File: config.mk
export PLATFORM = ihp-sg13g2
export DESIGN_NAME = pb_cell_writer
export DESIGN_NICKNAME = d
export VERILOG_FILES = /design/src/rtl/pb_cell_writer.sv
export SDC_FILE = /design/constraint.sdc
export NUM_CORES = 1
export LEC_CHECK = 0
export BUFFER_PORTS_ARGS = -buffer_cell sg13g2_buf_2
export CORE_AREA = 24 24 395 398
export DETAILED_ROUTE_END_ITERATION = 10
export DIE_AREA = 0 0 419 422
export MAX_ROUTING_LAYER = Metal4
export PLACE_DENSITY = 0.32
export SYNTH_ARGS = -nofsm -noshare
export SYNTH_HDL_FRONTEND = slang
export SYNTH_SLANG_ARGS = --single-unit
File: constraint.sdc
create_clock -name clk_dp -period 2 [get_ports clk_dp]
set_input_delay 0.2 -clock clk_dp [delete_from_list [all_inputs] [get_ports clk_dp]]
set_output_delay 0.2 -clock clk_dp [all_outputs]
set_load 0.05 [all_outputs]
File: src/rtl/pb_cell_writer.sv
// pb_cell_writer: cuts packets into 64-byte cells, writes them to the buffer, links the chain, emits one descriptor per packet.
module pb_cell_writer #(
  parameter int CELL_ID_W = 20,
  parameter int DATA_W    = 512,
  parameter int LEN_W     = 14,
  parameter int MAX_LEN   = 9216
) (
  input  logic                 clk_dp,
  input  logic                 rst_dp_n,
  input  logic                 in_valid,
  output logic                 in_ready,
  input  logic [DATA_W-1:0]    in_data,
  input  logic                 in_sop,
  input  logic                 in_eop,
  input  logic [6:0]           in_bytes,
  output logic                 alloc_req,
  input  logic                 alloc_valid,
  input  logic [CELL_ID_W-1:0] alloc_id,
  output logic                 wr_valid,
  input  logic                 wr_ready,
  output logic [CELL_ID_W-1:0] wr_cell_id,
  output logic [DATA_W-1:0]    wr_data,
  output logic                 wr_eof,
  output logic                 lnk_valid,
  output logic [CELL_ID_W-1:0] lnk_cell_id,
  output logic [CELL_ID_W-1:0] lnk_next_id,
  output logic                 desc_valid,
  input  logic                 desc_ready,
  output logic [CELL_ID_W-1:0] desc_head_id,
  output logic [CELL_ID_W-1:0] desc_tail_id,
  output logic [LEN_W-1:0]     desc_len,
  output logic [CELL_ID_W-1:0] desc_ncells,
  output logic                 desc_err,
  output logic [31:0]          stray_cnt
);
  typedef enum logic [1:0] {IDLE, PKT, DROP, DESC} state_t;
  state_t state, state_n;
  logic [CELL_ID_W-1:0] head, tail, ncells;
  logic [LEN_W-1:0] len;
  logic [LEN_W:0] add, sum;
  logic [31:0] stray;
  logic err, lnk_tail, acc, ovf, stored;
  always_ff @(posedge clk_dp or negedge rst_dp_n)
    if (!rst_dp_n) state <= IDLE;
    else state <= state_n;
  always_comb begin
    state_n = state;
    case (state)
      IDLE:    if (acc && in_sop) state_n = in_eop ? DESC : PKT;
      PKT:     if (acc) state_n = in_eop ? DESC : ovf ? DROP : PKT;
      DROP:    if (acc && in_eop) state_n = DESC;
      default: if (desc_ready) state_n = IDLE;
    endcase
  end
  // Overflow is judged one bit wider than len so a long packet can never wrap past MAX_LEN.
  always_comb begin
    add = in_eop ? (LEN_W+1)'(in_bytes) : (LEN_W+1)'(64);
    sum = {1'b0, len} + add;
    ovf = (state == PKT) && (sum > (LEN_W+1)'(MAX_LEN));
    in_ready = rst_dp_n && ((state == IDLE || state == PKT) ? alloc_valid && wr_ready : state == DROP);
    acc = in_valid && in_ready;
    stored = acc && ((state == IDLE && in_sop) || (state == PKT && !ovf));
    alloc_req = stored;
    wr_valid = stored;
    wr_cell_id = alloc_id;
    wr_data = in_data;
    wr_eof = in_eop;
    lnk_valid = lnk_tail || (state == PKT && stored);
    lnk_cell_id = tail;
    lnk_next_id = lnk_tail ? '1 : alloc_id;
    desc_valid = state == DESC;
    desc_head_id = head;
    desc_tail_id = tail;
    desc_len = len;
    desc_ncells = ncells;
    desc_err = err;
    stray_cnt = stray;
  end
  always_ff @(posedge clk_dp or negedge rst_dp_n)
    if (!rst_dp_n) begin
      head <= '0;
      tail <= '0;
      ncells <= '0;
      len <= '0;
      err <= 1'b0;
      lnk_tail <= 1'b0;
      stray <= '0;
    end else begin
      lnk_tail <= state_n == DESC && state != DESC;
      if (state == IDLE && acc && !in_sop && stray != '1) stray <= stray + 32'd1;
      if (stored && state == IDLE) head <= alloc_id;
      if (stored) begin
        tail <= alloc_id;
        len <= state == IDLE ? add[LEN_W-1:0] : sum[LEN_W-1:0];
        ncells <= state == IDLE ? CELL_ID_W'(1) : ncells + CELL_ID_W'(1);
      end
      if (acc && ovf) err <= 1'b1;
      else if (state == DESC && desc_ready) err <= 1'b0;
    end
endmodule

### Word level (Yosys, flattened, before mapping)

Index checks and enable logic that the tools add are counted.

* logic and storage cells: 57
* register bits: 110
* output and inout port bits: 685
* input port bits: 547

* reduce and logical (&&, ||, !) cells: 24
* $add $sub $neg: 3
* muxes and demuxes: 15
* eq/ne operators: 6
* $lt $le $gt $ge: 1

Operator list (count)
* $mux 20: 2
* $add 32x1->32 const B: 1
* $ne 32x32->1 const B: 1
* $add 20x1->20 const B: 1
* $logic_and 1x1->1: 17
* $add 14x7->15: 1
* $gt 15x14->1 const B: 1
* $mux 14: 1
* $mux 2: 7
* $mux 7: 1
* $eq 2x2->1 const B: 3
* $pmux 2 s3: 1
* $logic_or 1x1->1: 3
* $mux 1: 3
* $eq 2x1->1 const B: 1
* $logic_not 1->1: 2
* $logic_not 2->1: 1
* $ne 2x2->1 const B: 1
* $reduce_bool 2->1: 1

### Longest topological paths before layout

Gate-level depths: netlist (run 1).

* depth in word-level cells: 10
* gate-level depth with buffers: 15
* mapped depth without buffers: 10

### Worst setup path after synthesis (run 1)

No wires, ideal clock.

* kind: register to output
* start: reg state[1]
* end: out wr_valid
* data required time: 1.800 ns
* slack: -0.304 ns
* arrival: 2.104 ns
* path buffers: 6
* stages on the path, launching flop included: 15
* cells stage by stage: dfrbpq_1 > buf_2 > nand3b_1 > a21oi_1 > and2_1 > buf_1 > nand3b_1 > buf_1 > a221oi_1 > buf_1 > or2_1 > nor2_1 > buf_4 > inv_2 > buf_1

* cells in the longest elaborated chain, start to end: 6
* elaborated cells between the ends (all ways): 13
* classes of those cells: 2 x eq/ne; 1 x mux; 10 x reduce/logical

Ends and longest elaborated chain
* start, declared: RTL line 37 `state_t state, state_n;`
* start signal, assigned: RTL line 45 `else state <= state_n;`
* $eq 2x1->1 or $logic_not 2->1 (tied branches): RTL line 60 `in_ready = rst_dp_n && ((state == IDLE || state == PKT) ? alloc_valid && wr_ready : state == DROP);`
* $logic_or 1x1->1: RTL line 60
* $mux 1 *: RTL line 60
* $logic_and 1x1->1 *: RTL line 60
* net in_ready: RTL line 11 `output logic in_ready,`
* $logic_and 1x1->1 *: RTL line 61 `acc = in_valid && in_ready;`
* $logic_and 1x1->1 *: RTL line 62 `stored = acc && ((state == IDLE && in_sop) || (state == PKT && !ovf));`
* end, declared: RTL line 19 `output logic wr_valid,`

The timed path passes the listed nets; every way through them passes the cells marked *.

### Worst setup path after layout (run 1)

* start: reg len[0] (netlist: desc_len[0])
* end: reg ncells[19] (netlist: desc_ncells[19])

* cells in the longest elaborated chain, start to end: 7

Ends and longest elaborated chain
* start, declared: RTL line 39 `logic [LEN_W-1:0] len;`
* start signal, assigned: RTL line 94 `len <= state == IDLE ? add[LEN_W-1:0] : sum[LEN_W-1:0];`
* $add 14x7->15: RTL line 58 `sum = {1'b0, len} + add;`
* $gt 15x14->1: RTL line 59 `ovf = (state == PKT) && (sum > (LEN_W+1)'(MAX_LEN));`
* $logic_and 1x1->1: RTL line 59
* $logic_not 1->1: RTL line 62
* $logic_and 1x1->1: RTL line 62
* $logic_or 1x1->1: RTL line 62
* $logic_and 1x1->1: RTL line 62
* end signal, assigned: RTL line 95 `ncells <= state == IDLE ? CELL_ID_W'(1) : ncells + CELL_ID_W'(1);`
* end, declared: RTL line 38 `logic [CELL_ID_W-1:0] head, tail, ncells;`

No other way between the ends.
A chain may end at the register's enable or synchronous reset.

==> flow_metrics.py, run 1 <==
metrics = {
    "yosys": {
        "synth_area_leader_cell": "dfrbpq_1",
        "post_synth_inst_count": 1188,
        "synth.net_count": 1735,
        "syn_area_per_cell_um2": 12.56,
        "yosysSeqAreaShare_pct": 36.13,
        "yosys.area.top_type_share_pct": 36.13,
        "cell_with_the_most_instances_after_synthesis": "buf_1",
        "synthesis.area_um2": 14920,
        "ys_top_cells_by_count": "buf_1, dfrbpq_1, o21ai_1",
        "synth_cell_types": 32,
        "ys_ff_latch": 110,
        "synth_top_flop_cell": "dfrbpq_1",
        "synth_top_cells_by_area": "dfrbpq_1, buf_1, mux2_1",
        "yosysWarnings": 1,
    },
    "min_path": {
        "worst_hold_path.num_cells": 2,
        "min-delay-path-class": "in2reg",
        "min_from": "alloc_id[13]",
    },
    "pwr": {
        "peakVddDrop_mv": 10.73,
        "finalPower_w": 0.009416,
        "cellPowerDensity_nw_per_um2": 610.4,
        "p_leak_nw": 7677,
    },
    "clock_tree": {
        "cts_sinks": 110,
        "cts.clk_slew.worst_paths_ps": 30,
        "cts_tree": "done",
        "clk_root_buffer_cell": "buf_16",
        "post_cts_hold_buffer_count": 0,
        "cts_buffer_depth": 2,
        "clkLatencyLatePin_ps": 230,
        "h-tree-depth": 4,
        "cts_buffers": 17,
    },
    "setup_path": {
        "setup.worst_path.end_class": "register",
        "cp_data_required_time_ps": 2110,
        "critical-path-slowest-cell": "dfrbpq_2",
        "r2r_start": "desc_len[0]",
        "timing.critical_path.max_delay_family": "buffers and inverters",
        "worst_ep_arrival_time_ps": 2140,
        "cp_slowest_stage_delay_ps": 220,
        "path_max_fanout": 4,
        "timing.critical_path.from_type": "register",
        "criticalPathCategory": "reg2reg",
        "critical_path.n_buffers_inverters": 6,
        "ff2ff_path_depth": 15,
        "critPathLaunch": "desc_len[0]",
        "worst_path_most_repeated_cell": "buf_1",
        "path_cells": "a221oi_1 > buf_1 > a21o_1 > o21ai_1 > buf_1 > and3_1 > a221oi_1 > buf_2 > nor4_2 > buf_8 > buf_8 > o21ai_1 > buf_1 > nor3_2 > mux2_1",
        "critical_path_depth": 15,
    },
    "timing": {
        "max_fanout_violation_count": 1,
        "finalClockSkew_ps": 5.751,
        "setup-tns-final_ps": -168.8,
        "timing_worst_slew_pin_value_ps": 358.0,
        "setup_viol": 11,
        "finalHoldViolations": 0,
        "max_clock_freq_ghz": 0.4919,
        "final.period_utilization_pct": 101.6,
        "slew_violations": 0,
        "slew_headroom_pct": 85.72,
        "post-route-worst-setup-slack_ps": -32.94,
        "period_needed_ps": 2033,
        "grt_setup_unrepaired": "yes",
    },
    "die": {
        "die_h_um": 422,
        "tap-cell-count": 0,
        "design.die.area_um2": 176800,
        "initial_core_util_pct": 10.87,
        "chipWidth_um": 419,
        "io_pins": 1232,
        "coreArea_um2": 137300,
        "rows": 98,
    },
    "route": {
        "ant_nets": 0,
        "detailroute.via_count": 6872,
        "drc": 0,
        "drt-vias-per-instance": 6.865,
        "route.final.wire_length_um": 126200,
        "first_pass_iters": 4,
        "drt_first_iter_violations": 336,
        "wl_per_cell_um": 126.1,
    },
    "final_layout": {
        "fin_area_um2": 15430,
        "finish.net_count": 1534,
        "ff_latch_area_um2": 5396,
        "filler_cell_count": 10310,
        "area_added_between_synthesis_and_finish_pct": 3.430,
        "post_route_cells_drive_above_1_share_pct": 29.40,
        "final_cells": 1001,
        "multiInputGateArea_um2": 5008,
    },
    "global_routing": {
        "grt-ovfl-total": 0,
        "grt_util_all_layers_pct": 12.40,
        "pin_count_of_the_biggest_net_entering_global_routing": 17,
        "wire_length_of_the_first_global_routing_pass_um": 146700,
        "grt_pass1_vias": 7403,
        "antenna_found_initial": 1,
    },
    "placement": {
        "place_hpwl_um": 116400,
        "dpl.cell_count": 945,
        "finalWeightedCongestion": 0.9886,
        "portBuffers": 207,
        "detailedPlace.worstSlack_ps": -139.3,
        "dpl_cell_area_um2": 13670,
    },
    "status": {
        "violations_in_the_final_reports": "max-fanout violations, negative setup slack",
        "run_status": "finished, violations left",
    },
    "flow_run": {
        "maxCapViolCount": 0,
    },
}
[registers in the layout, summed over array words and instances (netlist names)]
signal and cells:
desc_ncells 20, state 2, desc_head_id 20, desc_tail_id 20, desc_len 14, desc_err 1
stray_cnt 32, lnk_tail 1
[final timing paths]
check	endpoint	slack, ps
setup / recovery	desc_ncells[19]	-30
hold / removal	desc_tail_id[13]	180
setup reg to reg	desc_ncells[19]	-30
hold reg to reg	stray_cnt[15]	290
max in group asynchronous	stray_cnt[13]	670
min in group asynchronous	desc_head_id[6]	250
[cell usage in the layout (no fill, tap or decap), drive strengths merged, types with 7 or more instances in the layout]
cell | netlist | layout
buf | 599 | 409
dfrbpq | 110 | 110
o21ai | 60 | 60
mux2 | 46 | 46
nand2 | 46 | 46
nor2 | 46 | 46
a21oi | 36 | 36
or2 | 28 | 28
nand3 | 25 | 25
xnor2 | 24 | 24
inv | 22 | 24
nand4 | 17 | 17
and2 | 15 | 15
xor2 | 15 | 15
nor3 | 14 | 14
or3 | 12 | 12
nand2b | 10 | 10
nand3b | 10 | 10
a221oi | 10 | 10
a21o | 10 | 10
a22oi | 8 | 8
nor4 | 8 | 8
and3 | 7 | 7
[what timing repair did]
action / 4_1_cts / 5_1_grt
cloned: 0 / 0
endpoints found under the setup margin: 31 / 58
gates resized for setup: 36 / 35
setup buffers: 21 / 9
hold endpoints to repair: 0 / 0
pin swaps: 34 / 31
[routing by layer]
layer | routed length [um] | vias up | track usage (%)
Metal5 | 0 | - | -
Metal4 | 10380 | 0 | 3.388
Metal3 | 61600 | 304 | 15.71
Metal2 | 54230 | 3549 | 17.26
Metal1 | - | 3019 | -
[through the flow]
step	utilization, %	hold slack [ps]
floorplan	-	297.0
global placement	9.961	280.3
detailed placement	9.961	282.7
CTS	10.97	145.8
global route	11.24	147.8
finish	11.24	183.6
[report_power, final]
part / internal, W / switching (W)
clock network: 0.00130 / 0.000711
logic: 0.00112 / 0.00224
registers: 0.00371 / 0.000330
total: 0.00613 / 0.00328
[kinds of logic (layout without fill, tap and decap cells)]
family                 count (synthesis)  after routing  synth area share, %
buffers and inverters                621            433                30.93
AND/OR/NAND/NOR                      248            248                15.27
AO/OA/AOI/OAI                        124            124                8.282
flip-flops                           110            110                36.13
multiplexers                          46             46                5.596
XOR/XNOR                              39             39                3.795
other                                  0              1                    0
[worst reg2reg max path, stage by stage, from the launching register on]
cell      delay [ps]
dfrbpq_2         220
a221oi_1         110
buf_1            100
a21o_1           120
o21ai_1          130
buf_1            100
and3_1           110
a221oi_1          40
buf_2            110
nor4_2           190
buf_8            130
buf_8             70
o21ai_1          120
buf_1            110
nor3_2            90
mux2_1           180
[cell type report]
class                      count  share of cell area [%]
antenna                        1                 0.03528
clock buffer                  30                   5.610
clock inverter                 2                 0.07056
inverter                      22                  0.9644
multi-input combinational    457                   32.46
sequential                   110                   34.98
timing repair buffer         379                   25.89
Note: power is estimated with default switching activity, not from simulation.
==> run 2: changes to the inputs <==
==> config.mk (replaced) <==
export PLATFORM = ihp-sg13g2
export DESIGN_NAME = pb_cell_writer
export DESIGN_NICKNAME = d
export VERILOG_FILES = /design/src/rtl/pb_cell_writer.sv
export SDC_FILE = /design/constraint.sdc
export NUM_CORES = 1
export LEC_CHECK = 0
export ABC_AREA = 1
export BUFFER_PORTS_ARGS = -buffer_cell sg13g2_buf_4
export CORE_AREA = 17 17 407 410
export DETAILED_ROUTE_END_ITERATION = 10
export DIE_AREA = 0 0 424 427
export MAX_ROUTING_LAYER = Metal4
export PLACE_DENSITY = 0.3
export SYNTH_ARGS = -nofsm -noshare
export SYNTH_HDL_FRONTEND = slang
export SYNTH_SLANG_ARGS = --single-unit
==> flow_metrics.py, run 2 <==
metrics = {
    "yosys": {
        "ys_ff_latch": 110,
        "yosysWarnings": 1,
        "yosysSeqAreaShare_pct": 36.77,
        "ys_top_cells_by_count": "buf_1, nand2_1, inv_1",
        "yosys.area.top_type_share_pct": 36.77,
        "synth.net_count": 1811,
        "synth_top_cells_by_area": "dfrbpq_1, buf_1, nand2_1",
        "cell_with_the_most_instances_after_synthesis": "buf_1",
        "synth_area_leader_cell": "dfrbpq_1",
        "syn_area_per_cell_um2": 11.60,
        "synth_cell_types": 27,
        "synth_top_flop_cell": "dfrbpq_1",
        "post_synth_inst_count": 1264,
        "synthesis.area_um2": 14660,
    },
    "pwr": {
        "p_leak_nw": 8437,
        "clock_power_share_pct": 18.6,
        "switching_share_pct": 36.37,
        "power_internal_w": 0.007212,
        "power_frac_seq_pct": 38.2,
        "p_sw_w": 0.004126,
        "cellPowerDensity_nw_per_um2": 619.2,
        "peakVddDrop_mv": 8.951,
        "power.share.combinational_pct": 43.1,
        "finalPower_w": 0.01135,
    },
    "setup_path": {
        "cp_slowest_stage_delay_ps": 200,
        "r2r_start": "desc_len[1]",
        "timing.critical_path.from_type": "register",
        "critical-path-slowest-cell": "dfrbpq_2",
        "timing.reg2reg.setup_slack_ps": -620,
        "setup.worst_path.end_class": "register",
        "path_max_fanout": 4,
        "worst_path_most_repeated_cell": "buf_1",
        "ff2ff_path_depth": 30,
        "critPathLaunch": "desc_len[1]",
        "crit_path_end": "desc_len[13]",
        "worst_ep_arrival_time_ps": 2730,
        "crit-reg2reg-capture": "desc_len[13]",
        "cp_data_required_time_ps": 2110,
        "criticalPathCategory": "reg2reg",
    },
    "final_layout": {
        "finish.net_count": 1788,
        "number_of_flip_flops_under_the_largest_register_name": 32,
        "fin_area_um2": 18330,
        "layout_common_cells": "buf_1, buf_4, inv_1",
        "number_of_diodes_added_for_antenna_fixing": 0,
        "filler_cell_count": 11340,
        "final_cells": 1253,
        "post_route_cells_drive_above_1_share_pct": 33.28,
        "area_added_between_synthesis_and_finish_pct": 25.03,
        "layout.cells.most_common": "buf_1",
    },
    "global_routing": {
        "antenna_found_initial": 0,
        "pin_count_of_the_biggest_net_entering_global_routing": 17,
        "grt_util_all_layers_pct": 4.921,
        "grt-ovfl-total": 0,
        "grt_pass1_vias": 7625,
        "wire_length_of_the_first_global_routing_pass_um": 70010,
    },
    "clock_tree": {
        "cts_tree": "done",
        "cts.clk_slew.worst_paths_ps": 30,
        "h-tree-depth": 4,
        "cts_buffer_depth": 2,
        "cts_buffers": 17,
        "clkLatencyLatePin_ps": 260,
        "cts_sinks": 110,
        "clk_root_buffer_cell": "buf_16",
    },
    "timing": {
        "slew_headroom_pct": 87.31,
        "setup-tns-final_ps": -38580,
        "grt_setup_unrepaired": "yes",
        "finalClockSkew_ps": 33.57,
        "max_fanout_violation_count": 1,
        "period_needed_ps": 2621,
        "whs_ps": 133.3,
        "max_clock_freq_ghz": 0.3816,
        "final.period_utilization_pct": 131.0,
        "timing_worst_slew_pin_value_ps": 318.3,
        "finalHoldViolations": 0,
        "setup_viol": 93,
        "slew_violations": 0,
        "post-route-worst-setup-slack_ps": -620.6,
    },
    "min_path": {
        "min-delay-path-class": "in2reg",
    },
    "placement": {
        "place_hpwl_um": 39860,
        "portBuffers": 207,
        "finalWeightedCongestion": 0.5809,
        "dpl.cell_count": 1061,
        "dpl_cell_area_um2": 14740,
    },
    "route": {
        "first_pass_iters": 9,
        "wl_per_cell_um": 41.06,
        "route.final.wire_length_um": 51450,
        "drt-vias-per-instance": 5.561,
        "drt_first_iter_violations": 262,
        "detailroute.via_count": 6968,
        "drc": 0,
        "ant_nets": 0,
    },
    "die": {
        "die_h_um": 427,
        "coreArea_um2": 151600,
        "initial_core_util_pct": 9.670,
        "io_pins": 1232,
        "tap-cell-count": 0,
        "rows": 103,
        "design.die.area_um2": 181000,
        "chipWidth_um": 424,
    },
    "status": {
        "run_status": "finished, violations left",
        "violations_in_the_final_reports": "max-fanout violations, negative setup slack",
    },
    "flow_run": {
        "maxCapViolCount": 0,
    },
}
[run 2: cell count changes after synthesis, moves of 11 or more]
cell     previous run  this run
a21oi_1            35        10
and2_1             15         1
inv_1              21       127
mux2_1             46         0
nand2_1            46       147
nand3_1            25        52
nor2_1             46        30
nor3_1             14        25
o21ai_1            60        83
or2_1              28         0
or3_1              12         0
xnor2_1            24        38
xor2_1             15         3
[run 2: power by group through the flow]
stage / Sequential, W / Combinational (W) / Clock (W)
global placement: 0.00438 / 0.00440 / 0
global route: 0.00442 / 0.00528 / 0.00235
detailed placement: 0.00438 / 0.00438 / 0
floorplan: 0.00530 / 0.00266 / 0
CTS: 0.00436 / 0.00483 / 0.00225
finish: 0.00434 / 0.00490 / 0.00211
[run 2: repair_timing]
item	4_1_cts	5_1_grt
pin swaps	21	20
resized for setup	118	59
cloned	0	0
setup buffers	137	72
hold buffers	17	0
hold endpoints to repair	23	0
setup endpoints to repair	92	93
[run 2: logic make-up (layout without fill, tap and decap cells)]
logic type	count (synthesis)	after routing	synth area share (%)
buffers and inverters	717	706	36.06
AOI/OAI and AO/OA	95	95	5.917
xor gates and xnor gates	41	41	4.060
DFF	110	110	36.77
and+or+nand+nor	301	301	17.19
[run 2: stage by stage]
step / setup slack, ps / util [%]
6_report: -620.6 / 12.09
5_1_grt: -789.7 / 12.09
4_1_cts: -484.2 / 11.80
3_5_place_dp: -521.8 / 9.724
3_3_place_gp: -518.7 / 9.724
2_1_floorplan: -228.8 / -
[run 2: metal layers]
| layer | share of wire, % | routed length (um) | global-route usage, % | vias to the layer above |
|---|---|---|---|---|
| Metal1 | - | - | - | 3392 |
| Metal3 | 52 | 26840 | 6.850 | 294 |
| Metal2 | 43 | 22080 | 6.667 | 3282 |
| Metal5 | 0 | 0 | - | - |
| Metal4 | 4.9 | 2531 | 0.8186 | 0 |
[run 2: final cells by class]
type,count,area (um^2),area share [%]
repair buffers,543,7004,38.22
clock inverters,2,10.89,0.05941
multi-input cells,437,4306,23.50
clock buffers,29,858.2,4.683
inverters,132,740.3,4.040
flip-flops and latches,110,5407,29.51
[run 2: worst min-delay path by stage]
| stage | start | endpoint | slack [ps] | cells past startpoint |
|---|---|---|---|---|
| after floorplan | alloc_id[0] | desc_tail_id[0] | 290 | 2 |
| after global placement | desc_head_id[2] | desc_head_id[2] | 280 | 2 |
| after detailed placement | desc_head_id[19] | desc_head_id[19] | 290 | 2 |
| after CTS | alloc_id[19] | desc_tail_id[19] | 4 | 3 |
| after global routing | alloc_id[2] | desc_tail_id[2] | 20 | 3 |
| final | alloc_id[0] | desc_tail_id[0] | 130 | 3 |
[run 2: critical path, delay by kind of cell (launching register included)]
| kind | cells | cell delay [ps] |
|---|---|---|
| AO/OA/AOI/OAI | 1 | 50 |
| XOR/XNOR | 1 | 110 |
| buffers and inverters | 16 | 1210 |
| flip-flops | 1 | 200 |
| AND/OR/NAND/NOR | 12 | 900 |
==> run 3: changes to the inputs <==
--- a/config.mk
+++ b/config.mk
@@ -5,12 +5,10 @@
 export SDC_FILE = /design/constraint.sdc
 export NUM_CORES = 1
 export LEC_CHECK = 0
-export ABC_AREA = 1
 export BUFFER_PORTS_ARGS = -buffer_cell sg13g2_buf_4
-export CORE_AREA = 17 17 407 410
+export CORE_AREA = 17 17 399 402
 export DETAILED_ROUTE_END_ITERATION = 10
-export DIE_AREA = 0 0 424 427
-export MAX_ROUTING_LAYER = Metal4
+export DIE_AREA = 0 0 416 419
 export PLACE_DENSITY = 0.3
 export SYNTH_ARGS = -nofsm -noshare
 export SYNTH_HDL_FRONTEND = slang
==> constraint.sdc (replaced) <==
create_clock -name clk_dp -period 3 [get_ports clk_dp]
set_input_delay 0.3 -clock clk_dp [delete_from_list [all_inputs] [get_ports clk_dp]]
set_output_delay 0.3 -clock clk_dp [all_outputs]
set_load 0.05 [all_outputs]
==> flow_metrics.py, run 3 (synthesis results as in run 1) <==
metrics = {
    "status": {
        "run_status": "finished, violations left",
        "violations_in_the_final_reports": "max-fanout violations",
    },
    "die": {
        "die_h_um": 419,
        "io_pins": 1232,
        "chipWidth_um": 416,
        "design.die.area_um2": 174300,
        "rows": 101,
        "tap-cell-count": 0,
        "initial_core_util_pct": 10.24,
        "coreArea_um2": 145700,
    },
    "clock_tree": {
        "cts_sinks": 110,
        "cts.clk_slew.worst_paths_ps": 30,
        "cts_tree": "done",
        "clk_root_buffer_cell": "buf_16",
        "clkLatencyLatePin_ps": 240,
        "cts_buffers": 17,
        "post_cts_hold_buffer_count": 0,
        "post-cts-setup-buffer-count": 0,
        "cts_buffer_depth": 2,
        "h-tree-depth": 4,
    },
    "pwr": {
        "p_leak_nw": 8260,
        "power_frac_seq_pct": 43.3,
        "clock_power_share_pct": 20.7,
        "power.share.combinational_pct": 36.0,
        "peakVddDrop_mv": 3.468,
        "power_internal_w": 0.004099,
        "cellPowerDensity_nw_per_um2": 428.1,
        "p_sw_w": 0.002146,
        "switching_share_pct": 34.31,
    },
    "timing": {
        "max_clock_freq_ghz": 0.3934,
        "slew_headroom_pct": 75.91,
        "post-route-worst-setup-slack_ps": 458.2,
        "finalHoldViolations": 0,
        "finalClockSkew_ps": 21.22,
        "setup-tns-final_ps": 0,
        "grt_setup_unrepaired": "no",
        "max_fanout_violation_count": 1,
        "period_needed_ps": 2542,
        "slew_violations": 0,
        "timing_worst_slew_pin_value_ps": 604.0,
        "setup_viol": 0,
        "final.period_utilization_pct": 84.73,
        "whs_ps": 267.0,
    },
    "setup_path": {
        "worst_ep_arrival_time_ps": 2240,
        "criticalPathCategory": "reg2out",
        "critical-path-slowest-cell": "o21ai_1",
        "setup.worst_path.end_class": "output port",
        "cp_slowest_stage_delay_ps": 260,
        "worst_path_most_repeated_cell": "o21ai_1",
        "timing.critical_path.from_type": "register",
        "path_max_fanout": 8,
        "cp_data_required_time_ps": 2700,
        "path_cells": "nand3_1 > a21o_1 > o21ai_1 > o21ai_1 > o21ai_1 > nor4_2 > buf_1 > nor2_2 > nand2b_1 > buf_4",
    },
    "placement": {
        "finalWeightedCongestion": 0.8696,
        "portBuffers": 207,
        "place_hpwl_um": 117900,
        "dpl.cell_count": 850,
        "detailedPlace.worstSlack_ps": 270.3,
    },
    "final_layout": {
        "finish.net_count": 1416,
        "layout.cells.most_common": "buf_4",
        "number_of_diodes_added_for_antenna_fixing": 0,
        "layout_common_cells": "buf_4, dfrbpq_1, o21ai_1",
        "post_route_cells_drive_above_1_share_pct": 26.24,
        "number_of_flip_flops_under_the_largest_register_name": 32,
        "area_added_between_synthesis_and_finish_pct": -2.080,
        "final_cells": 869,
    },
    "route": {
        "drt_first_iter_violations": 257,
        "drc": 0,
        "drt-vias-per-instance": 7.391,
        "wl_per_cell_um": 148.7,
        "detailroute.via_count": 6423,
        "first_pass_iters": 4,
        "ant_nets": 0,
        "route.final.wire_length_um": 129200,
    },
    "global_routing": {
        "wire_length_of_the_first_global_routing_pass_um": 148400,
        "pin_count_of_the_biggest_net_entering_global_routing": 17,
        "grt-ovfl-total": 0,
        "antenna_found_initial": 0,
        "grt_pass1_vias": 7074,
        "grt_util_all_layers_pct": 9.305,
    },
    "flow_run": {
        "maxCapViolCount": 0,
    },
    "min_path": {
        "min-delay-path-class": "in2reg",
    },
}
==> run 3: cell count changes in the layout (fill, tap and decap cells not counted), sizes merged, moves of 17 or more <==
cell         previous run  this run
buf                   555       278
nand2                 157        46
inv                   134        24
mux2                    0        46
or2                     0        28
nand3                  52        25
a21oi                  10        36
o21ai                  83        60
nor3                   33        14
dlygate4sd3            17         0
==> run 3: area by class of cell <==
type | count | area, um^2
sequential | 110 | 5389
timing repair buffer | 261 | 3397
fill | 10950 | 131100
multi-input combinational | 457 | 4917
clock buffer | 17 | 771.1
inverter | 22 | 121.6
clock inverter | 2 | 10.89
==> run 3: power by group through the flow <==
stage | clock [W] | combinational (W) | sequential [W]
after floorplan | 0 | 0.00162 | 0.00317
after global placement | 0 | 0.00230 | 0.00273
after detailed placement | 0 | 0.00229 | 0.00273
after CTS | 0.00133 | 0.00230 | 0.00272
after global routing | 0.00138 | 0.00240 | 0.00275
final | 0.00129 | 0.00225 | 0.00271
==> run 3: worst paths after layout <==
| path | start | to | slack [ps] | depth (start not counted) |
|---|---|---|---|---|
| min in group asynchronous | rst_dp_n | desc_tail_id[19] | 540 | 2 |
| hold / removal | alloc_id[1] | desc_tail_id[1] | 270 | 2 |
| setup / recovery | desc_len[0] | lnk_valid | 460 | 10 |
| setup reg to reg | desc_len[0] | desc_tail_id[10] | 460 | 10 |
| max in group asynchronous | rst_dp_n | desc_ncells[18] | 1230 | 6 |
| hold reg to reg | stray_cnt[25] | stray_cnt[25] | 290 | 1 |
==> run 3: per-layer routing <==
metal | global-route usage (%) | vias up | wire [um]
Metal1 | - | 2767 | -
Metal2 | 16.80 | 3252 | 52810
Metal3 | 15.29 | 314 | 58860
Metal4 | 3.643 | 90 | 11040
Metal5 | 1.732 | - | 6526
==> run 3: critical path: cells and delay by family, from the launching register on <==
| kind | cells | cell delay (ps) |
|---|---|---|
| flip-flops | 1 | 220 |
| AO/OA/AOI/OAI | 4 | 770 |
| AND/OR/NAND/NOR | 4 | 680 |
| buffers and inverters | 2 | 310 |
==> run 3: metrics by stage <==
step	instance area, um^2	utilization (%)	total power, W
floorplan	14920	-	0.004790
global placement	13820	9.486	0.005037
detailed placement	13820	9.486	0.005020
CTS	14600	10.02	0.006341
global route	14610	10.03	0.006530
finish	14610	10.03	0.006253
==> run 3: repair_timing <==
action,4_1_cts,5_1_grt
resized for setup,0,1
setup endpoints to repair,0,1
hold endpoints to repair,0,0
